This design was run with modified .lib files in place of the original ASAP7 PDK's. Gate delays, capacitances and power were changed (see the excerpt below), so these are not the results of the original ASAP7. The PDK's .lef, .gds and wire RC files are unchanged.

`config.mk`:
```
export PLATFORM = asap7
export DESIGN_NAME = cues_sync_receiver_flat
export DESIGN_NICKNAME = d
export VERILOG_FILES = /design/src/rtl/cues_sync_receiver_pkg.sv /design/src/rtl/cues_sync_receiver_if.sv /design/src/rtl/cues_sync_receiver_fifo.sv /design/src/rtl/cues_sync_receiver.sv /design/src/flat_wrapper.sv
export SDC_FILE = /design/constraint.sdc
export NUM_CORES = 1
export LEC_CHECK = 0
export ABC_AREA = 1
export ABC_CLOCK_PERIOD_IN_PS = 345
export BUFFER_PORTS_ARGS = -buffer_cell BUFx2_ASAP7_75t_R
export CORE_UTILIZATION = 40
export CORNER = TC
export CTS_BUF_LIST = BUFx8_ASAP7_75t_R
export CTS_CLUSTER_SIZE = 28
export DETAILED_ROUTE_END_ITERATION = 8
export SYNTH_ARGS = -nofsm -noshare
export SYNTH_HDL_FRONTEND = slang
export SYNTH_SLANG_ARGS = --single-unit
export TC_NLDM_LIB_FILES = /design/modified/asap7sc7p5t_AO_RVT_TT_nldm_211120.lib /design/modified/asap7sc7p5t_INVBUF_RVT_TT_nldm_220122.lib /design/modified/asap7sc7p5t_OA_RVT_TT_nldm_211120.lib /design/modified/asap7sc7p5t_SIMPLE_RVT_TT_nldm_211120.lib /design/modified/asap7sc7p5t_SEQ_RVT_TT_nldm_220123.lib
```
`constraint.sdc`:
```
# times in ps, capacitances in fF
create_clock -name clk -period 345 [get_ports clk]
set_input_delay 17.25 -clock clk [delete_from_list [all_inputs] [get_ports clk]]
set_output_delay 17.25 -clock clk [all_outputs]
set_load 2 [all_outputs]
```
`src/rtl/cues_sync_receiver_pkg.sv`:
```
// cues_rx_pkg: shared types and sizing helpers for the CUES synchronous receiver
package cues_rx_pkg;
   typedef enum logic [1:0] {WAIT_LOW, IDLE, ACKED} rx_state_t;
   localparam int TOKEN_W = 16;
   function automatic int ptr_w(input int depth);
      return $clog2(depth) + 1;
   endfunction
endpackage

```
`src/rtl/cues_sync_receiver_if.sv`:
```
// cues_sync_receiver_if: upstream 4-phase bundled-data handshake plus downstream valid/ready port
interface cues_sync_receiver_if #(
   parameter int DATA_W = 8
);
   logic              sendin;
   logic [DATA_W-1:0] datain;
   logic              ackout;
   logic [DATA_W-1:0] dout;
   logic              dout_valid;
   logic              dout_ready;
   modport master (output sendin, datain, dout_ready, input ackout, dout, dout_valid);
   modport slave  (input sendin, datain, dout_ready, output ackout, dout, dout_valid);
endinterface

```
`src/rtl/cues_sync_receiver_fifo.sv`:
```
// cues_rx_fifo: synchronous first-word-fall-through FIFO with extra-MSB pointers
module cues_rx_fifo
   import cues_rx_pkg::*;
#(
   parameter int DATA_W = 8,
   parameter int DEPTH  = 4
) (
   input  logic              clk,
   input  logic              reset,
   input  logic              push,
   input  logic              pop,
   input  logic [DATA_W-1:0] din,
   output logic [DATA_W-1:0] dout,
   output logic              full,
   output logic              empty
);
   localparam int PW = ptr_w(DEPTH);
   localparam int AW = PW - 1;
   logic [DATA_W-1:0] mem [DEPTH];
   logic [PW-1:0] wp, rp;
   assign empty = wp == rp;
   assign full  = wp[AW] != rp[AW] && wp[AW-1:0] == rp[AW-1:0];
   assign dout  = empty ? '0 : mem[rp[AW-1:0]];
   always_ff @(posedge clk)
      if (push && !full) mem[wp[AW-1:0]] <= din;
   always_ff @(posedge clk) begin
      if (reset) begin
         wp <= '0;
         rp <= '0;
      end else begin
         if (push && !full) wp <= wp + PW'(1);
         if (pop && !empty) rp <= rp + PW'(1);
      end
   end
   assert property (@(posedge clk) disable iff (reset) !(push && full));
endmodule

```
`src/rtl/cues_sync_receiver.sv`:
```
// cues_sync_receiver: clocked endpoint for a self-timed CUES pipeline; syncs SENDIN,
// acknowledges each 4-phase token once and buffers its data in a FWFT FIFO.
module cues_sync_receiver
   import cues_rx_pkg::*;
#(
   parameter int DATA_W      = 8,
   parameter int DEPTH       = 4,
   parameter int SYNC_STAGES = 2
) (
   input  logic                clk,
   input  logic                reset,
   cues_sync_receiver_if.slave bus,
   output logic [TOKEN_W-1:0]  token_cnt
);
   logic [SYNC_STAGES-1:0] sync, primed;
   logic send_s, full, empty, push, ackout;
   rx_state_t state;
   assign send_s         = sync[SYNC_STAGES-1];
   assign push           = state == IDLE && send_s && !full;
   assign bus.ackout     = ackout;
   assign bus.dout_valid = !empty;
   // primed marks when send_s reflects a post-reset sample, so a SENDIN held
   // high across reset cannot masquerade as a low phase
   always_ff @(posedge clk) begin
      sync   <= reset ? '0 : {sync[SYNC_STAGES-2:0], bus.sendin};
      primed <= reset ? '0 : {primed[SYNC_STAGES-2:0], 1'b1};
   end
   always_ff @(posedge clk) begin
      if (reset) begin
         state     <= WAIT_LOW;
         ackout    <= 1'b0;
         token_cnt <= '0;
      end else begin
         if (push) token_cnt <= token_cnt + TOKEN_W'(1);
         case (state)
            WAIT_LOW: if (primed[SYNC_STAGES-1] && !send_s) state <= IDLE;
            IDLE: if (push) begin
               state  <= ACKED;
               ackout <= 1'b1;
            end
            ACKED: if (!send_s) begin
               state  <= IDLE;
               ackout <= 1'b0;
            end
            default: state <= WAIT_LOW;
         endcase
      end
   end
   cues_rx_fifo #(.DATA_W(DATA_W), .DEPTH(DEPTH)) fifo (
      .clk   (clk),
      .reset (reset),
      .push  (push),
      .pop   (bus.dout_ready && !empty),
      .din   (bus.datain),
      .dout  (bus.dout),
      .full  (full),
      .empty (empty)
   );
endmodule
```
`src/flat_wrapper.sv`:
```
// flat-port wrapper written by rule: the top's interface ports become plain ports
module cues_sync_receiver_flat import cues_rx_pkg::*;
#(
   parameter int DATA_W      = 8,
   parameter int DEPTH       = 4,
   parameter int SYNC_STAGES = 2
)
  (clk, reset, token_cnt, bus_sendin, bus_datain, bus_dout_ready, bus_ackout, bus_dout, bus_dout_valid);
  cues_sync_receiver_if #(.DATA_W(DATA_W)) bus_i ();
  input  logic clk;
  input  logic reset;
  output logic [TOKEN_W-1:0] token_cnt;
  input wire logic [$bits(bus_i.sendin)-1:0] bus_sendin;
  input wire logic [$bits(bus_i.datain)-1:0] bus_datain;
  input wire logic [$bits(bus_i.dout_ready)-1:0] bus_dout_ready;
  output wire logic [$bits(bus_i.ackout)-1:0] bus_ackout;
  output wire logic [$bits(bus_i.dout)-1:0] bus_dout;
  output wire logic [$bits(bus_i.dout_valid)-1:0] bus_dout_valid;
  assign bus_i.sendin = bus_sendin;
  assign bus_i.datain = bus_datain;
  assign bus_i.dout_ready = bus_dout_ready;
  assign bus_ackout = bus_i.ackout;
  assign bus_dout = bus_i.dout;
  assign bus_dout_valid = bus_i.dout_valid;
  cues_sync_receiver #(.DATA_W(DATA_W), .DEPTH(DEPTH), .SYNC_STAGES(SYNC_STAGES)) u_core (.clk(clk), .reset(reset), .bus(bus_i), .token_cnt(token_cnt));
endmodule
```
`asap7_excerpts/config.mk`:
```
# Some lines of asap7/config.mk
# The design's config.mk overrides what is set with ?=.
export DONT_USE_CELLS          = *x1p*_ASAP7* *xp*_ASAP7*
export DONT_USE_CELLS          += SDF* ICG*
export MIN_ROUTING_LAYER       ?= M2
export MIN_CLK_ROUTING_LAYER   ?= M4
export MAX_ROUTING_LAYER       ?= M7
```
`asap7_excerpts/tech.lef`:
```
# Some lines of asap7/lef/asap7_tech_1x_201209.lef
LAYER M1
  TYPE ROUTING ;
  DIRECTION VERTICAL ;
  PITCH 0.036 ;
  WIDTH 0.018 ;
END M1
LAYER M2
  TYPE ROUTING ;
  DIRECTION HORIZONTAL ;
  WIDTH 0.018 ;
  PITCH 0.045 0.036 ;
END M2
LAYER M3
  TYPE ROUTING ;
  DIRECTION VERTICAL ;
  PITCH 0.036 ;
  WIDTH 0.018 ;
END M3
LAYER M4
  TYPE ROUTING ;
  DIRECTION HORIZONTAL ;
  PITCH 0.048 ;
  WIDTH 0.024 ;
END M4
LAYER M5
  TYPE ROUTING ;
  DIRECTION VERTICAL ;
  PITCH 0.048 ;
  WIDTH 0.024 ;
END M5
LAYER M6
  TYPE ROUTING ;
  DIRECTION HORIZONTAL ;
  PITCH 0.064 ;
  WIDTH 0.032 ;
END M6
LAYER M7
  TYPE ROUTING ;
  DIRECTION VERTICAL ;
  PITCH 0.064 ;
  WIDTH 0.032 ;
  TYPE ROUTING ;
  DIRECTION VERTICAL ;
END M7
# Some lines of asap7/lef/asap7sc7p5t_28_R_1x_220121a.lef
SITE asap7sc7p5t
  CLASS CORE ;
  SIZE 0.054 BY 0.270 ;
END asap7sc7p5t
```
`asap7_excerpts/setRC.tcl`:
```
# Some lines of asap7/setRC.tcl
# Resistance in kohm and capacitance in fF, per um of wire. Final timing uses extracted values instead.
set_layer_rc -layer M2 -resistance 4.62311E-02 -capacitance 1.84542E-01
set_layer_rc -layer M3 -resistance 3.63251E-02 -capacitance 1.53955E-01
set_layer_rc -layer M4 -resistance 2.03083E-02 -capacitance 1.89434E-01
set_layer_rc -layer M5 -resistance 1.93005E-02 -capacitance 1.71593E-01
set_layer_rc -layer M6 -resistance 1.18619E-02 -capacitance 1.76146E-01
set_layer_rc -layer M7 -resistance 1.25311E-02 -capacitance 1.47030E-01
set_wire_rc -signal -resistance 3.23151E-02 -capacitance 1.73323E-01
set_wire_rc -clock -resistance 5.13971E-02 -capacitance 1.44549E-01
```
`asap7_excerpts/modified/cells.lib`:
```
/* Modified .lib (not the original ASAP7 values) */
/* Excerpt of the modified library that the flow read. Cells: for some kinds of gate, the type with
   the most instances after synthesis of the first run. Some cells of the worst setup path after
   layout of the first run are included. Some of that path's arcs have their delay table, with only
   the index points near the path's slews and loads. Where several tables fit an arc's edges, the
   slowest sets its delay; tables that set no delay on this path are left out. Further tables are
   examples, with their first few index points only. Units and nominal conditions, the same in each
   file, are given once. Other cells, attributes and tables are omitted. */
/* /design/modified/asap7sc7p5t_AO_RVT_TT_nldm_211120.lib (modified) */
library (asap7sc7p5t_AO_RVT_TT_nldm_211120) {
  delay_model : table_lookup;
  capacitive_load_unit (1,ff);
  leakage_power_unit : "1pW";
  time_unit : "1ps";
  voltage_unit : "1V";
  nom_voltage : 0.7;
  lu_table_template (delay_template_7x7_x1) {
    variable_1 : input_net_transition;
    variable_2 : total_output_net_capacitance;
  }
  cell (AOI21x1_ASAP7_75t_R) {
    area : 0.11664;
    leakage_power () {
      value : 153.62;
    }
    pin (Y) {
      direction : output;
      function : "(!A1 * !B) + (!A2 * !B)";
      max_capacitance : 23.04;
      timing () {
        related_pin : "A1";
        timing_sense : negative_unate;
        timing_type : combinational;
        cell_rise (delay_template_7x7_x1) {
          index_1 ("5, 10, 20");
          index_2 ("0.36, 0.72, 1.44");
          values ( \
            "8.63519, 10.2501, 13.3531", \
            "9.95327, 11.5528, 14.6744", \
            "11.9199, 13.8455, 17.3144" \
          );
        }
      }
    }
    pin (A1) {
      direction : input;
      capacitance : 1.2349;
    }
    pin (A2) {
      direction : input;
      capacitance : 1.06925;
    }
    pin (B) {
      direction : input;
      capacitance : 1.25915;
    }
  }
}
/* /design/modified/asap7sc7p5t_INVBUF_RVT_TT_nldm_220122.lib (modified) */
library (asap7sc7p5t_INVBUF_RVT_TT_nldm_211120) {
  lu_table_template (delay_template_7x7_x1) {
    variable_1 : input_net_transition;
    variable_2 : total_output_net_capacitance;
  }
  cell (BUFx2_ASAP7_75t_R) {
    area : 0.0729;
    leakage_power () {
      value : 199.182;
    }
    pin (Y) {
      direction : output;
      function : "A";
      max_capacitance : 92.16;
      timing () {
        related_pin : "A";
        timing_sense : positive_unate;
        timing_type : combinational;
        cell_rise (delay_template_7x7_x1) {
          index_1 ("10, 20");
          index_2 ("1.44, 2.88");
          values ( \
            "21.5895, 25.3346", \
            "25.3168, 29.0871" \
          );
        }
      }
    }
    pin (A) {
      direction : input;
      capacitance : 0.55565;
    }
  }
  cell (INVx1_ASAP7_75t_R) {
    area : 0.04374;
    leakage_power () {
      value : 52.6936;
    }
    pin (Y) {
      direction : output;
      function : "!A";
      max_capacitance : 46.08;
      timing () {
        related_pin : "A";
        timing_sense : negative_unate;
        timing_type : combinational;
        cell_rise (delay_template_7x7_x1) {
          index_1 ("5, 10");
          index_2 ("0.72, 1.44");
          values ( \
            "5.11129, 7.28253", \
            "6.43753, 8.59577" \
          );
        }
      }
    }
    pin (A) {
      direction : input;
      capacitance : 0.626127;
    }
  }
}
/* /design/modified/asap7sc7p5t_OA_RVT_TT_nldm_211120.lib (modified) */
library (asap7sc7p5t_OA_RVT_TT_nldm_211120) {
  lu_table_template (delay_template_7x7_x1) {
    variable_1 : input_net_transition;
    variable_2 : total_output_net_capacitance;
  }
  cell (OA21x2_ASAP7_75t_R) {
    area : 0.10206;
    leakage_power () {
      value : 240.06;
    }
    pin (Y) {
      direction : output;
      function : "(A1 * B) + (A2 * B)";
      max_capacitance : 92.16;
      timing () {
        related_pin : "B";
        timing_sense : positive_unate;
        timing_type : combinational;
        when : "(A1 * !A2)";
        cell_rise (delay_template_7x7_x1) {
          index_1 ("40, 80, 160, 320");
          index_2 ("1.44, 2.88");
          values ( \
            "28.4163, 32.0196", \
            "34.3309, 38.0322", \
            "42.595, 46.4717", \
            "53.4997, 57.7779" \
          );
        }
      }
    }
    pin (A1) {
      direction : input;
      capacitance : 0.538043;
    }
    pin (A2) {
      direction : input;
      capacitance : 0.567344;
    }
    pin (B) {
      direction : input;
      capacitance : 0.555474;
    }
  }
}
/* /design/modified/asap7sc7p5t_SIMPLE_RVT_TT_nldm_211120.lib (modified) */
library (asap7sc7p5t_SIMPLE_RVT_TT_nldm_211120) {
  lu_table_template (delay_template_7x7_x1) {
    variable_1 : input_net_transition;
    variable_2 : total_output_net_capacitance;
  }
  power_lut_template (power_template_7x7_x1) {
    variable_1 : input_transition_time;
    variable_2 : total_output_net_capacitance;
  }
  cell (AND3x1_ASAP7_75t_R) {
    area : 0.08748;
    leakage_power () {
      value : 164.239;
    }
    pin (Y) {
      direction : output;
      function : "(A * B * C)";
      max_capacitance : 46.08;
      timing () {
        related_pin : "A";
        timing_sense : positive_unate;
        timing_type : combinational;
        cell_rise (delay_template_7x7_x1) {
          index_1 ("5, 10, 20");
          index_2 ("0.72, 1.44, 2.88");
          values ( \
            "24.7506, 29.0247, 36.3342", \
            "26.2149, 30.5424, 37.768", \
            "29.4536, 33.6567, 40.9535" \
          );
        }
      }
    }
    pin (A) {
      direction : input;
      capacitance : 0.501292;
    }
    pin (B) {
      direction : input;
      capacitance : 0.470063;
    }
    pin (C) {
      direction : input;
      capacitance : 0.469446;
    }
  }
  cell (NAND2x1_ASAP7_75t_R) {
    area : 0.08748;
    leakage_power () {
      value : 99.4467;
    }
    pin (Y) {
      direction : output;
      function : "(!A) + (!B)";
      max_capacitance : 46.08;
      timing () {
        related_pin : "B";
        timing_sense : negative_unate;
        timing_type : combinational;
        cell_rise (delay_template_7x7_x1) {
          index_1 ("20, 40, 80");
          index_2 ("1.44, 2.88");
          values ( \
            "15.1019, 20.3864", \
            "20.2611, 26.8976", \
            "27.6269, 36.6174" \
          );
        }
      }
      internal_power () {
        related_pin : "B";
        rise_power (power_template_7x7_x1) {
          index_1 ("5, 10, 20");
          index_2 ("0.72, 1.44");
          values ( \
            "0.143482, 0.14919", \
            "0.137838, 0.142309", \
            "0.132254, 0.135656" \
          );
        }
      }
    }
    pin (A) {
      direction : input;
      capacitance : 0.950576;
    }
    pin (B) {
      direction : input;
      capacitance : 0.950718;
    }
  }
  cell (NAND2x2_ASAP7_75t_R) {
    area : 0.1458;
    pin (Y) {
      direction : output;
      function : "(!A) + (!B)";
      max_capacitance : 92.16;
      timing () {
        related_pin : "A";
        timing_sense : negative_unate;
        timing_type : combinational;
        cell_fall (delay_template_7x7_x1) {
          index_1 ("20, 40");
          index_2 ("2.88, 5.76");
          values ( \
            "11.7309, 15.7747", \
            "14.5639, 19.3179" \
          );
        }
      }
    }
    pin (A) {
      direction : input;
      capacitance : 1.84517;
    }
    pin (B) {
      direction : input;
      capacitance : 1.95794;
    }
  }
  cell (NAND3x1_ASAP7_75t_R) {
    area : 0.16038;
    pin (Y) {
      direction : output;
      function : "(!A) + (!B) + (!C)";
      max_capacitance : 46.08;
      timing () {
        related_pin : "B";
        timing_sense : negative_unate;
        timing_type : combinational;
        cell_rise (delay_template_7x7_x1) {
          index_1 ("5, 10, 20");
          index_2 ("5.76, 11.52, 23.04");
          values ( \
            "29.4211, 50.0049, 91.0773", \
            "30.9997, 51.5862, 92.6325", \
            "34.1975, 54.9086, 95.9148" \
          );
        }
      }
    }
    pin (A) {
      direction : input;
      capacitance : 1.24184;
    }
    pin (B) {
      direction : input;
      capacitance : 1.20992;
    }
    pin (C) {
      direction : input;
      capacitance : 1.15968;
    }
  }
  cell (NOR2x1_ASAP7_75t_R) {
    area : 0.08748;
    leakage_power () {
      value : 104.22;
    }
    pin (Y) {
      direction : output;
      function : "(!A * !B)";
      max_capacitance : 46.08;
      timing () {
        related_pin : "A";
        timing_sense : negative_unate;
        timing_type : combinational;
        cell_rise (delay_template_7x7_x1) {
          index_1 ("5, 10");
          index_2 ("0.72, 1.44");
          values ( \
            "8.26157, 10.759", \
            "9.60001, 12.1172" \
          );
        }
      }
      internal_power () {
        related_pin : "B";
        rise_power (power_template_7x7_x1) {
          index_1 ("5, 10, 20");
          index_2 ("0.72, 1.44, 2.88");
          values ( \
            "0.155095, 0.158135, 0.160319", \
            "0.150178, 0.154855, 0.156152", \
            "0.146802, 0.149294, 0.152063" \
          );
        }
      }
    }
    pin (A) {
      direction : input;
      capacitance : 0.881197;
    }
    pin (B) {
      direction : input;
      capacitance : 0.895118;
    }
  }
  cell (OR3x1_ASAP7_75t_R) {
    area : 0.08748;
    leakage_power () {
      value : 88.9079;
    }
    pin (Y) {
      direction : output;
      function : "(A) + (B) + (C)";
      max_capacitance : 46.08;
      timing () {
        related_pin : "A";
        timing_sense : positive_unate;
        timing_type : combinational;
        cell_rise (delay_template_7x7_x1) {
          index_1 ("5, 10");
          index_2 ("0.72, 1.44, 2.88");
          values ( \
            "11.7081, 14.4012, 19.519", \
            "13.1828, 15.8707, 20.9966" \
          );
        }
      }
    }
    pin (A) {
      direction : input;
      capacitance : 0.757132;
    }
    pin (B) {
      direction : input;
      capacitance : 0.707919;
    }
    pin (C) {
      direction : input;
      capacitance : 0.708285;
    }
  }
  cell (XOR2x2_ASAP7_75t_R) {
    area : 0.16038;
    leakage_power () {
      value : 184.257;
    }
    pin (Y) {
      direction : output;
      function : "(A * !B) + (!A * B)";
      max_capacitance : 92.16;
      timing () {
        related_pin : "A";
        timing_sense : positive_unate;
        timing_type : combinational;
        when : "!B";
        cell_rise (delay_template_7x7_x1) {
          index_1 ("5, 10, 20");
          index_2 ("1.44, 2.88, 5.76");
          values ( \
            "25.757, 30.1253, 37.6118", \
            "27.1058, 31.4711, 38.9575", \
            "29.6069, 33.9518, 41.4121" \
          );
        }
      }
    }
    pin (A) {
      direction : input;
      capacitance : 0.837962;
    }
    pin (B) {
      direction : input;
      capacitance : 0.884548;
    }
  }
}
/* /design/modified/asap7sc7p5t_SEQ_RVT_TT_nldm_220123.lib (modified) */
library (asap7sc7p5t_SEQ_RVT_TT_nldm_220123) {
  lu_table_template (delay_template_7x7) {
    variable_1 : input_net_transition;
    variable_2 : total_output_net_capacitance;
  }
  power_lut_template (passive_power_template_7x1) {
    variable_1 : input_transition_time;
  }
  cell (DFFHQNx1_ASAP7_75t_R) {
    area : 0.2916;
    leakage_power () {
      value : 188.384;
    }
    pin (QN) {
      direction : output;
      function : "IQN";
      max_capacitance : 46.08;
      timing () {
        related_pin : "CLK";
        timing_sense : non_unate;
        timing_type : rising_edge;
        cell_fall (delay_template_7x7) {
          index_1 ("10, 20");
          index_2 ("2.88, 5.76, 11.52, 23.04");
          values ( \
            "46.726, 56.2945, 72.177, 101.568", \
            "49.2448, 58.8158, 74.7037, 104.089" \
          );
        }
      }
    }
    pin (CLK) {
      direction : input;
      capacitance : 0.408273;
      internal_power () {
        when : "(!D * !QN)";
        fall_power (passive_power_template_7x1) {
          index_1 ("5, 10");
          values ( \
            "0.413163, 0.410692" \
          );
        }
      }
    }
    pin (D) {
      direction : input;
      capacitance : 0.480587;
    }
    ff (IQN,IQNN) {
      clocked_on : "CLK";
      next_state : "!D";
    }
  }
}
```
Results with the modified .lib:
# After elaboration in Yosys (flattened, before gate mapping)
# Memory sizes are Yosys's and may differ from the RTL's. A register that Yosys moved wholly into a read port is not among the register bits.
# Index checks and enable logic that the tools add are counted.
# word_totals
inputBits	12
out_inout_bits	26
word_cells	47
mem_count	1
ff_bits	29
ramBits	32
# mem_list
name	words	width	rd	rd_clocked_by_memory_dff	write_ports	line	rtl
u_core.fifo.mem	4	8	1	1	1	cues_sync_receiver_fifo.sv:19	logic [DATA_W-1:0] mem [DEPTH];
# classes
muxes	13
eq_ne	8
reduce_logical	14
add_sub_neg	3
# ops
op	n
$add 16x1->16 const B	1
$mux 2	5
$mux 8	1
$logic_and 1x1->1	7
$add 3x1->3 const B	2
$pmux 2 s3	1
$reduce_and 3->1	2
$mux 1	5
$ne 2x2->1 const B	2
$eq 3x3->1	1
$logic_not 1->1	3
$eq 2x1->1 const B	1
$eq 2x2->1	1
$eq 2x2->1 const B	1
$logic_not 2->1	1
$ne 2x1->1 const B	1
$pmux 1 s2	1
$reduce_bool 2->1	1
$ne 1x1->1	1

# Depth between registers and ports, before layout
# Gate-level depths: netlist of the first run.
# depth
ltp_word	7
mapped_depth	11
ltp_nobuf	10

# Hierarchy
# Synthesis of the first run repeated with hierarchy kept, for this count alone.
# unflattened
cells_unflattened	434
area_unflattened_um2	55.768
# modules_own_cells
module	seq_area_each_um2	area_per_inst_um2	n_inst	cells_each
cues_rx_fifo	11.664	36.188	1	280
cues_sync_receiver	6.707	19.581	1	154

# Least setup slack after synthesis of the first run
# No wires, ideal clock.
# synth_timing
kind	register to register
start	register u_core.fifo.wp[0]
end	memory u_core.fifo.mem[0][0]
path_stages_with_launch	11
setup_time_ps	15.6
t_arrival_ps	221.4
setup_slack_ps	108.0
cell_sequence	DFFHQNx1 BUFx6f NAND2x1 NAND2x2 NAND2x2 NOR2x2 NOR2x2 NAND2x2 BUFx6f OAI21x1 NAND2x2
# synth_via
elab_chain_len	7
# synth_lines
element	line	rtl
start, declared	cues_sync_receiver_fifo.sv:20	logic [PW-1:0] wp, rp;
start signal, assigned	cues_sync_receiver_fifo.sv:31	if (push && !full) wp <= wp + PW'(1);
$eq 2x2->1	cues_sync_receiver_fifo.sv:22	assign full = wp[AW] != rp[AW] && wp[AW-1:0] == rp[AW-1:0];
$logic_and 1x1->1	cues_sync_receiver_fifo.sv:22	
$logic_not 1->1	cues_sync_receiver_fifo.sv:25, cues_sync_receiver.sv:19	
$logic_and 1x1->1	cues_sync_receiver.sv:19	assign push = state == IDLE && send_s && !full;
$logic_and 1x1->1	cues_sync_receiver_fifo.sv:25	if (push && !full) mem[wp[AW-1:0]] <= din;
$mux 1	cues_sync_receiver_fifo.sv:25	
$mux 1 (implied by the code)	cues_sync_receiver_fifo.sv:25	
end, declared	cues_sync_receiver_fifo.sv:19	
# Several ways; a longest one is shown, not always the timed one.

# Final worst setup path of the first run
# layout_timing
start	register u_core.fifo.wp[0]
end	output bus_dout[1]
# layout_via
elab_chain_len	2
# layout_lines
element	line	rtl
$eq 3x3->1	cues_sync_receiver_fifo.sv:21	assign empty = wp == rp;
$mux 8	cues_sync_receiver_fifo.sv:23	assign dout = empty ? '0 : mem[rp[AW-1:0]];
end, declared	flat_wrapper.sv:17	output wire logic [$bits(bus_i.dout)-1:0] bus_dout;
# No other way between the ends.

# Use of the excerpt's cells after synthesis of the first run
# synth_cells_by_type
cell	n	area_um2
INVx1	72	3.149
NOR2x1	65	5.686
DFFHQNx1	63	18.371
NAND2x1	53	4.636
OA21x2	42	4.287
AND3x1	23	2.012
AOI21x1	19	2.216
NAND2x2	14	2.041
BUFx2	9	0.656
XOR2x2	7	1.123
NAND3x1	2	0.321
OR3x1	1	0.087
other types (11)	56	6.692
all cells	426	51.278

# Cell delays on the worst setup path of the routed design of the first run
# With extracted wires. A load is pins plus wire; the timer also models wire resistance, so a delay can differ from the table's value at that load.
# layout_path_start
kind	register to output
launch_clk_at_ps	60.5
# layout_path_arcs
cell	arc	edge_in_out	wire_delay_in_ps	in_slew_ps	fanout	output_load_fF	arc_delay_ps	t_out_ps
DFFHQNx1	CLK -> QN	rise -> fall	0.0	15.6	7	8.02	63.7	124.1
NAND2x1	B -> Y	fall -> rise	0.7	54.3	1	1.92	25.3	150.2
NAND2x2	A -> Y	rise -> fall	0.1	28.5	2	3.21	13.4	163.7
NAND3x1	B -> Y	fall -> rise	0.2	14.4	10	9.07	43.6	207.5
OA21x2	B -> Y	rise -> rise	2.1	85.6	1	0.80	33.2	242.9
BUFx2	A -> Y	rise -> rise	0.1	10.6	1	2.10	23.5	266.5
# layout_capture
t_arrival_ps	266.7
required_time_ps	327.8
setup_slack_ps	61.1

Results with the modified .lib:
==> results.tsv, run 1 <==
metric	value	unit
run status	completed	
Yosys cell types	23	
RSZ-0062 raised after global routing	no	
FILL cells	681	
Port Buffer Count	37	
Congestion Overflow GR	0	
WS Path Type	flop to output pin	
synthesized cell area	51.3	um2
largest net degree at the start of global routing	31	
Flop pwr share	39.0	%
CTS tree	built	
htree depth	3	
Setup crit end kind	output pin	
gp weighted congestion	0.510	
synthesis-stage register bit count	63	
post-CTS resize count	0	
MaxCap Viol Count	0	
total setup buffers inserted after CTS	0	
Avg WL per Cell	1.53	um
Ys Warns	1	
Initial Utilization	41.0	%
clock sinks	63	
Max Slew Vio Count	0	
Residual DRC	0	
Final Critical Period	284	ps
initial drt markers	33	
worst-margin pin slew	108	ps
number of CTS-inserted buffers	9	
asr flop ratio synth	0	%
Net Sw Frac	26.7	%
Post-DP HPWL	622	um
Pint	0.000333	W
Mapped Cells	426	
Arrival @ worst endpoint	267	ps
Clk pwr share	41.7	%
crit path from	u_core.fifo.wp[0]	
Rel. slew slack	66.3	%
worst skew pair latency	61	ps
Post-DRT Antenna Nets	0	
ANT cells	0	
Min Hold Slack	3.19	ps
total routed wirelength	864	um
setup TNS	0	ps
vias in the first global route	3298	
# IOs	38	
Synth Flop Type	DFFHQNx1	
Vias/cell	5.81	
Peak VDD IR	0.00541	V
post-synthesis sequential area ratio	35.8	%
final worst path period share	82.3	%
share of cells above drive strength 1	30.8	%
Final Hold Fails	0	
Root Buffer	BUFx8	
drt first pass iters	3	
Max Fclk	3520	MHz
Final setup violation count	0	
hold_sp	bus_sendin	
Hold Path Class	input port to flop	
combinational fraction of design power	19.2	%
Die Width	13.3	um
Reg clk slew, reported paths	16	ps
reg2reg start	u_core.fifo.wp[0]	
Area Growth Syn to Fin	13.9	%
NetSw	0.000122	W
Setup Skew	2.44	ps
number of placement rows	41	
commonest non-fill, non-tap cells in the layout	75 x INVx1, 65 x NOR2x1, 63 x DFFHQNx1	
CP startpoint kind	flop	
Die Ht	13.3	um
Synth Net Count	438	
via count	3281	
wire length of the first global-routing pass	1.46	mm
Leak Pwr	62.2	nW
core area	125	um2
critical path peak fanout	10	
pwr dens	7790	mW/mm2
Clock Tree Buf Depth	2	
WP data required	328	ps
nets@finish	490	
Total Routing Usage GR	6.48	%
commonest non-fill, non-tap cell in the layout	INVx1	
Avg Inst Size Synth	0.120	um2
die area	177	um2
per-layer routing:
metal  track usage [%]  share of wire [%]  wire (um)
M2                13.3                 41        357
M3                13.4                 50        429
M7                   0                  0          0
M5                2.20                2.8         24
M6                   0                  0          0
M4                2.75                6.1         53
cells in the mapped netlist (2+ instances only):
cell	instances	share of area [%]
BUFx6f	5	1.4
NAND2x2	14	4.0
OAI21x1	27	6.1
NOR2x2	6	1.7
AND2x2	6	1.0
NOR2x1	65	11
NAND3x1	2	0.63
INVx1	72	6.1
OA21x2	42	8.4
AO21x1	2	0.34
XOR2x2	7	2.2
NAND2x1	53	9.0
INVx2	2	0.23
AOI21x1	19	4.3
AND3x1	23	3.9
BUFx2	9	1.3
NOR3x1	4	1.3
DFFHQNx1	63	36
power groups by stage:
stage | Clock [W] | Combinational (W) | Sequential [W]
6_report | 0.000190 | 0.0000875 | 0.000178
5_1_grt | 0.000202 | 0.0000927 | 0.000178
4_1_cts | 0.000193 | 0.0000884 | 0.000178
3_5_place_dp | 0 | 0.0000857 | 0.000183
3_3_place_gp | 0 | 0.0000851 | 0.000183
2_1_floorplan | 0 | 0.0000764 | 0.000182
worst paths after layout:
check	to	slack, ps	cells past startpoint
worst max-delay path	bus_dout[1]	61	5
worst min register to register	u_core.primed[1]	35	1
worst min-delay path	u_core.sync[0]	3	3
worst max register to register	u_core.fifo.mem[3][5]	69	9
cells by family (layout without fill, tap and decap cells):
| kind of cell | after synthesis | count (layout) | synth area share (%) |
|---|---|---|---|
| flops | 63 | 63 | 35.8 |
| simple gates | 175 | 175 | 33.1 |
| compound gates | 90 | 90 | 19.2 |
| buf+inv | 90 | 147 | 9.41 |
| xor+xnor | 8 | 8 | 2.50 |
timing repair:
action	4_1_cts	5_1_grt
hold buffers	11	0
endpoints found under the hold margin	19	0
endpoints found under the setup margin	0	0
worst max-delay path, cell delays in order, from the launching register on:
cell and delay, ps:
DFFHQNx1 64, NAND2x1 25, NAND2x2 13, NAND3x1 44, OA21x2 33, BUFx2 23
per-stage QoR:
stage	total power [W]	setup WS (ps)	cells	cell area [um2]	util, %
2_1_floorplan	0.000259	108	426	51.3	-
3_3_place_gp	0.000268	72.7	538	55.7	44.5
3_5_place_dp	0.000268	68.0	538	55.7	44.5
4_1_cts	0.000459	57.3	565	58.4	46.8
5_1_grt	0.000472	45.4	565	58.4	46.8
6_report	0.000455	61.1	565	58.4	46.8
cell type report:
type | count | area, um2 | area share (%)
Inverter | 75 | 3.35 | 5.74
Clock buffer | 9 | 1.57 | 2.70
Sequential cell | 63 | 18.4 | 31.4
Tap cell | 82 | 2.39 | 4.09
Multi-Input combinational cell | 273 | 28.1 | 48.1
Timing Repair Buffer | 56 | 4.26 | 7.29
Clock inverter | 7 | 0.394 | 0.674
state kept, by name, indices dropped and copies added (netlist names), named ones only:
register           flops
u_core.fifo.wp         3
u_core.sync            2
u_core.primed          2
u_core.state           2
u_core.bus.ackout      1
u_core.fifo.mem       32
u_core.token_cnt      16
u_core.fifo.rp         3
No activity file was read; power rests on OpenSTA's default activity.
==> run 2: changes to the inputs <==
Settings changed: ABC_CLOCK_PERIOD_IN_PS 345 to 250.
Clock period 345 ps to 250 ps, I/O delays scaled along.
Results with the modified .lib:
==> run 2 against run 1 <==
- the flow now finishes with violations (negative setup slack)
- clock-buffer cell count did not move
- utilization rose by 2.6 points
- first-iteration DRC count down 6.1%
- via count rose by 4.4%
- global-route usage rose by 0.21 points
- power increased by 42%
- critical path type unchanged
- highest routed layer unchanged
==> results.tsv, run 2 (synthesis results as in run 1) <==
metric	value	unit	change
wire length of the first global-routing pass	1.51	mm	was 1.46 mm
initial drt markers	31		was 33
Port Buffer Count	37		unchanged
Post-DRT Antenna Nets	0		unchanged
CP startpoint kind	flop		unchanged
MaxCap Viol Count	0		unchanged
FILL cells	680		was 681
gp weighted congestion	0.523		was 0.510
Final setup violation count	17		was 0
worst path cell trace	XNOR2x2, NAND3x2, BUFx6f, OA21x2, BUFx6f		was NAND2x1, NAND2x2, NAND3x1, OA21x2, BUFx2
worst-margin pin slew	94.3	ps	was 108 ps
Peak VDD IR	0.00691	V	was 0.00541 V
Final Critical Period	258	ps	
Final WS setup	-7.81	ps	was 61.1 ps
Initial Utilization	41.0	%	unchanged
Die Width	13.3	um	unchanged
Root Buffer	BUFx8		unchanged
hold path cells	4		was 3
Setup crit end kind	output pin		unchanged
failing checks	negative setup slack		
Reg clk slew, reported paths	16	ps	about the same
run status	complete, but fails checks		was completed
ANT cells	0		unchanged
slowest stage delay, CP	50	ps	was 64 ps
Final Hold Fails	0		unchanged
share of cells above drive strength 1	36.0	%	was 30.8%
pwr dens	10500	mW/mm2	was 7790 mW/mm2
critical path's most frequent cell	BUFx6f		
Die Ht	13.3	um	unchanged
Crit-path slowest cell	XNOR2x2		was DFFHQNx1
largest net degree at the start of global routing	19		was 31
Residual DRC	0		unchanged
WS Path Type	flop to output pin		unchanged
htree depth	3		unchanged
Leak Pwr	72.6	nW	was 62.2 nW
commonest non-fill, non-tap cells in the layout	71 x INVx1, 65 x NOR2x1, 63 x DFFHQNx1		was 75 x INVx1, 65 x NOR2x1, 63 x DFFHQNx1
Max Slew Vio Count	0		unchanged
RSZ-0062 raised after global routing	yes		was no
via count	3426		was 3,281
Rel. slew slack	70.5	%	was 66.3%
core area	125	um2	unchanged
Max Fclk	3880	MHz	
nets@finish	513		was 490
Vias/cell	5.83		was 5.81
Avg WL per Cell	1.55	um	was 1.53 um
# IOs	38		unchanged
Total Routing Usage GR	6.69	%	was 6.48%
drt first pass iters	2		was 3
critical path peak fanout	5		was 10
worst skew pair latency	61	ps	about the same
final design utilization	49.4	%	was 46.8%
clock sinks	63		unchanged
Setup Skew	3.17	ps	was 2.44 ps
Post-DP HPWL	644	um	was 622 um
number of CTS-inserted buffers	9		unchanged
final worst path period share	103	%	
reg2reg path depth	8		was 9
number of placement rows	41		unchanged
commonest non-fill, non-tap cell in the layout	INVx1		unchanged
vias in the first global route	3393		was 3,298
Area Growth Syn to Fin	20.3	%	was 13.9%
Hold Path Class	input port to flop		unchanged
Largest register FFs	32		unchanged
Reg area	18.4	um2	unchanged
Clock Tree Buf Depth	2		unchanged
WP data required	238	ps	was 328 ps
Congestion Overflow GR	0		unchanged
Arrival @ worst endpoint	245	ps	was 267 ps
multi-input logic area	28.5	um2	was 28.1 um2
pre-CTS setup slack	11.6	ps	was 68.0 ps
die area	177	um2	unchanged
total routed wirelength	912	um	was 864 um
CTS tree	built		unchanged
## run 2: cell count changes in the layout (fill, tap and decap cells not counted), moves of 2 or more
cell and change:
NAND2x1 -5, INVx2 +2, BUFx6f +13, INVx3 +2, BUFx3 +10, NAND2x2 +5
INVx1 -4
## run 2: routing by layer
layer	track usage [%]	routed length (um)
M7	0	0
M6	0	0
M5	2.81	30
M4	2.13	52
M3	13.4	450
M2	14.4	378
## run 2: worst max-delay path, delay by kind of cell (launching register included)
kind                   cells  cell delay [ps]
buffers and inverters      2               45
AO/OA/AOI/OAI              1               24
XOR/XNOR                   1               50
AND/OR/NAND/NOR            1               21
flip-flops                 1               43
## run 2: cell type report
class                   instances  area share (%)
multi-input cells             273            46.2
inverters                      75            5.48
well taps                      82            3.88
clock buffers                   9            2.55
clock inverters                 7           0.733
repair buffers                 79            11.4
flip-flops and latches         63            29.8
## run 2: timing repair
| item | 4_1_cts | 5_1_grt |
|---|---|---|
| endpoints found under the setup margin | 9 | 25 |
| resized for setup | 23 | 7 |
| pin swaps | 2 | 2 |
| gates cloned | 1 | 1 |
| setup buffers | 2 | 1 |
| endpoints found under the hold margin | 21 | 2 |
| hold buffers | 17 | 2 |
## run 2: final timing paths
path,from,end,slack (ps)
max,u_core.fifo.wp[2],bus_dout[0],-8
min,bus_datain[0],u_core.fifo.mem[0][0],2
min reg2reg,u_core.primed[0],u_core.primed[1],37
max reg2reg,u_core.fifo.wp[2],u_core.fifo.mem[0][2],-7
## run 2: stage by stage
stage	TNS (ps)	power, W	cells	hold WS, ps	cell area [um2]
after detailed placement	0	0.000373	548	36.8	56.7
after floorplan	0	0.000357	426	18.7	51.3
after CTS	-71.3	0.000648	584	0.0749	61.1
final	-70.7	0.000645	588	1.77	61.7
after global routing	-302	0.000668	588	0.0728	61.7
after global placement	0	0.000372	548	36.8	56.7
## run 2: where the power goes
group | switching (W) | internal, W | total, W
Combinational | 0.0000588 | 0.0000731 | 0.000132
Sequential | 0.00000642 | 0.000238 | 0.000245
Clock | 0.000110 | 0.000158 | 0.000268
==> run 3: changes to the inputs <==
Settings changed: CELL_PAD_IN_SITES_DETAIL_PLACEMENT set to 1, CELL_PAD_IN_SITES_GLOBAL_PLACEMENT set to 1, PLACE_DENSITY_LB_ADDON set to 0.1.
Results with the modified .lib:
==> run 3 against run 2 <==
- critical path depth down 1
- via count rose by 0.99%
- clock skew rose by 0.11 ps
- clock power increased by 19%
- the flow still finishes with violations (negative setup slack)
- routed wire length grew 13%
- power increased by 8.5%
- non-clock buffer count increased by 4
- combinational power is essentially flat
- global-route usage is 0.92 points higher
- final cell count grew 0.85%
- first-iteration DRC count is 32% higher
==> results.tsv, run 3 (synthesis results as in run 1) <==
metric	value	unit	change
Arrival @ worst endpoint	241	ps	was 245 ps
initial drt markers	41		was 31
Min Hold Slack	1.85	ps	was 1.77 ps
Setup crit end kind	output pin		unchanged
drt first pass iters	3		was 2
# IOs	38		unchanged
pwr dens	11200	mW/mm2	was 10,500 mW/mm2
R2R setup slack	5	ps	was -7 ps
commonest non-fill, non-tap cells in the layout	71 x INVx1, 64 x NOR2x1, 63 x DFFHQNx1		was 71 x INVx1, 65 x NOR2x1, 63 x DFFHQNx1
ANT cells	0		unchanged
reg2reg start	u_core.fifo.rp[2]		was u_core.fifo.wp[2]
Final Critical Period	253	ps	was 258 ps
worst-margin pin slew	95.5	ps	was 94.3 ps
reg2reg path depth	9		was 8
worst skew pair latency	62	ps	was 61 ps
crit path from	u_core.fifo.rp[2]		was u_core.fifo.wp[2]
M3 wire length	558	um	was 450 um
Final WS setup	-3.33	ps	was -7.81 ps
Pint	0.000528	W	was 0.000470 W
failing checks	negative setup slack		unchanged
Total Routing Usage GR	7.61	%	was 6.69%
Net Sw Frac	24.6	%	was 27.2%
Area Growth Syn to Fin	22.3	%	was 20.3%
WS Path Type	flop to output pin		unchanged
Rel. slew slack	70.1	%	was 70.5%
total routed wirelength	1.04	mm	was 912 um
via count	3460		was 3,426
CTS tree	built		unchanged
reg-to-reg endpoint	u_core.token_cnt[13]		was u_core.fifo.mem[0][2]
Congestion Overflow GR	0		unchanged
Max Slew Vio Count	0		unchanged
share of cells above drive strength 1	35.8	%	was 36.0%
critical path peak fanout	5		unchanged
WL M4	57	um	was 52 um
run status	complete, but fails checks		unchanged
Reg clk slew, reported paths	16	ps	about the same
number of CTS-inserted buffers	9		unchanged
RSZ-0062 raised after global routing	yes		unchanged
core area	125	um2	unchanged
Initial Utilization	41.0	%	unchanged
Leak Pwr	76.0	nW	was 72.6 nW
Die Width	13.3	um	unchanged
Flop pwr share	35.0	%	was 37.9%
Setup Skew	3.28	ps	was 3.17 ps
Avg WL per Cell	1.75	um	was 1.55 um
Peak VDD IR	0.00724	V	was 0.00691 V
design area	62.7	um2	was 61.7 um2
Root Buffer	BUFx8		unchanged
Hold Path Class	input port to flop		unchanged
Post-DP HPWL	751	um	was 644 um
combinational fraction of design power	19.2	%	was 20.5%
commonest non-fill, non-tap cell in the layout	INVx1		unchanged
Die Ht	13.3	um	unchanged
wire length of the first global-routing pass	1.68	mm	was 1.51 mm
Clock Tree Buf Depth	2		unchanged
Final Hold Fails	0		unchanged
die area	177	um2	unchanged
WP data required	238	ps	about the same
htree depth	3		unchanged
M2 Routed Length	394	um	was 378 um
number of placement rows	41		unchanged
NetSw	0.000172	W	was 0.000175 W
Largest register FFs	32		unchanged
Port Buffer Count	37		unchanged
Max Fclk	3950	MHz	was 3880 MHz
nets@finish	518		was 513
CP startpoint kind	flop		unchanged
MaxCap Viol Count	0		unchanged
Critical path destination	bus_dout[4]		was bus_dout[0]
hold_sp	bus_datain[0]		unchanged
gp weighted congestion	0.515		was 0.523
Residual DRC	0		unchanged
largest net degree at the start of global routing	19		unchanged
clock sinks	63		unchanged
final worst path period share	101	%	was 103%
Final setup violation count	6		was 17
Clk pwr share	45.8	%	was 41.6%
vias in the first global route	3544		was 3,393
DP Area	56.6	um2	was 56.7 um2
Post-DRT Antenna Nets	0		unchanged
Vias/cell	5.83		about the same
-- run 3: cell types whose count changed in the layout (fill, tap and decap cells not counted), moves of 2 or more --
cell	change
BUFx3	+2
BUFx6f	+3
BUFx8	+4
INVx3	-4
NAND2x1	+5
NAND2x2	-5
-- run 3: final cells by class --
type | instances | area (um2)
clock buffer | 13 | 2.27
clock inverter | 3 | 0.175
fill | 914 | 62.2
inverter | 75 | 3.37
multi-input combinational | 274 | 28.6
sequential | 63 | 18.4
tap | 82 | 2.39
timing repair buffer | 83 | 7.57
-- run 3: repair_timing --
action / 4_1_cts / 5_1_grt
setup buffers: 3 / 8
pin swaps: 4 / 4
gates cloned: 1 / 1
hold buffers: 17 / 0
gates resized for setup: 22 / 1
setup endpoints to repair: 9 / 31
hold endpoints to repair: 21 / 0
-- run 3: worst min path at each step --
stage	to	cells past startpoint
global placement	u_core.primed[1]	1
detailed placement	u_core.primed[1]	1
floorplan	u_core.fifo.mem[2][0]	2
CTS	u_core.fifo.mem[0][0]	4
global route	u_core.fifo.mem[0][0]	4
finish	u_core.fifo.mem[0][0]	4
-- run 3: critical path: stages, from the launching register on --
cell	delay, ps
DFFHQNx1	43
XNOR2x2	60
NAND3x2	27
OA21x2	27
BUFx6f	19
-- run 3: power groups by stage --
| stage | Clock, W | Sequential (W) | Combinational [W] |
|---|---|---|---|
| after floorplan | 0 | 0.000251 | 0.000105 |
| after global placement | 0 | 0.000252 | 0.000123 |
| after detailed placement | 0 | 0.000252 | 0.000124 |
| after CTS | 0.000326 | 0.000245 | 0.000134 |
| after global routing | 0.000336 | 0.000246 | 0.000141 |
| final | 0.000320 | 0.000245 | 0.000134 |
-- run 3: layer usage --
| layer | vias up | GRT usage [%] | share of wire, % |
|---|---|---|---|
| M6 | 0 | 0 | 0 |
| M5 | 0 | 2.23 | 2.3 |
| M2 | 1882 | 14.8 | 38 |
| M1 | 1471 | - | - |
| M4 | 25 | 3.07 | 5.5 |
| M3 | 82 | 16.8 | 54 |
| M7 | - | 0 | 0 |
-- run 3: through the flow --
stage / util (%) / power (W) / TNS, ps / instances / setup WS (ps)
after floorplan: - / 0.000357 / 0 / 426 / 13.0
after global placement: 45.3 / 0.000374 / 0 / 547 / 17.6
after detailed placement: 45.3 / 0.000376 / 0 / 547 / 14.6
after CTS: 49.4 / 0.000705 / -28.2 / 584 / -6.11
after global routing: 50.2 / 0.000723 / -125 / 593 / -13.9
final: 50.2 / 0.000700 / -14.2 / 593 / -3.33
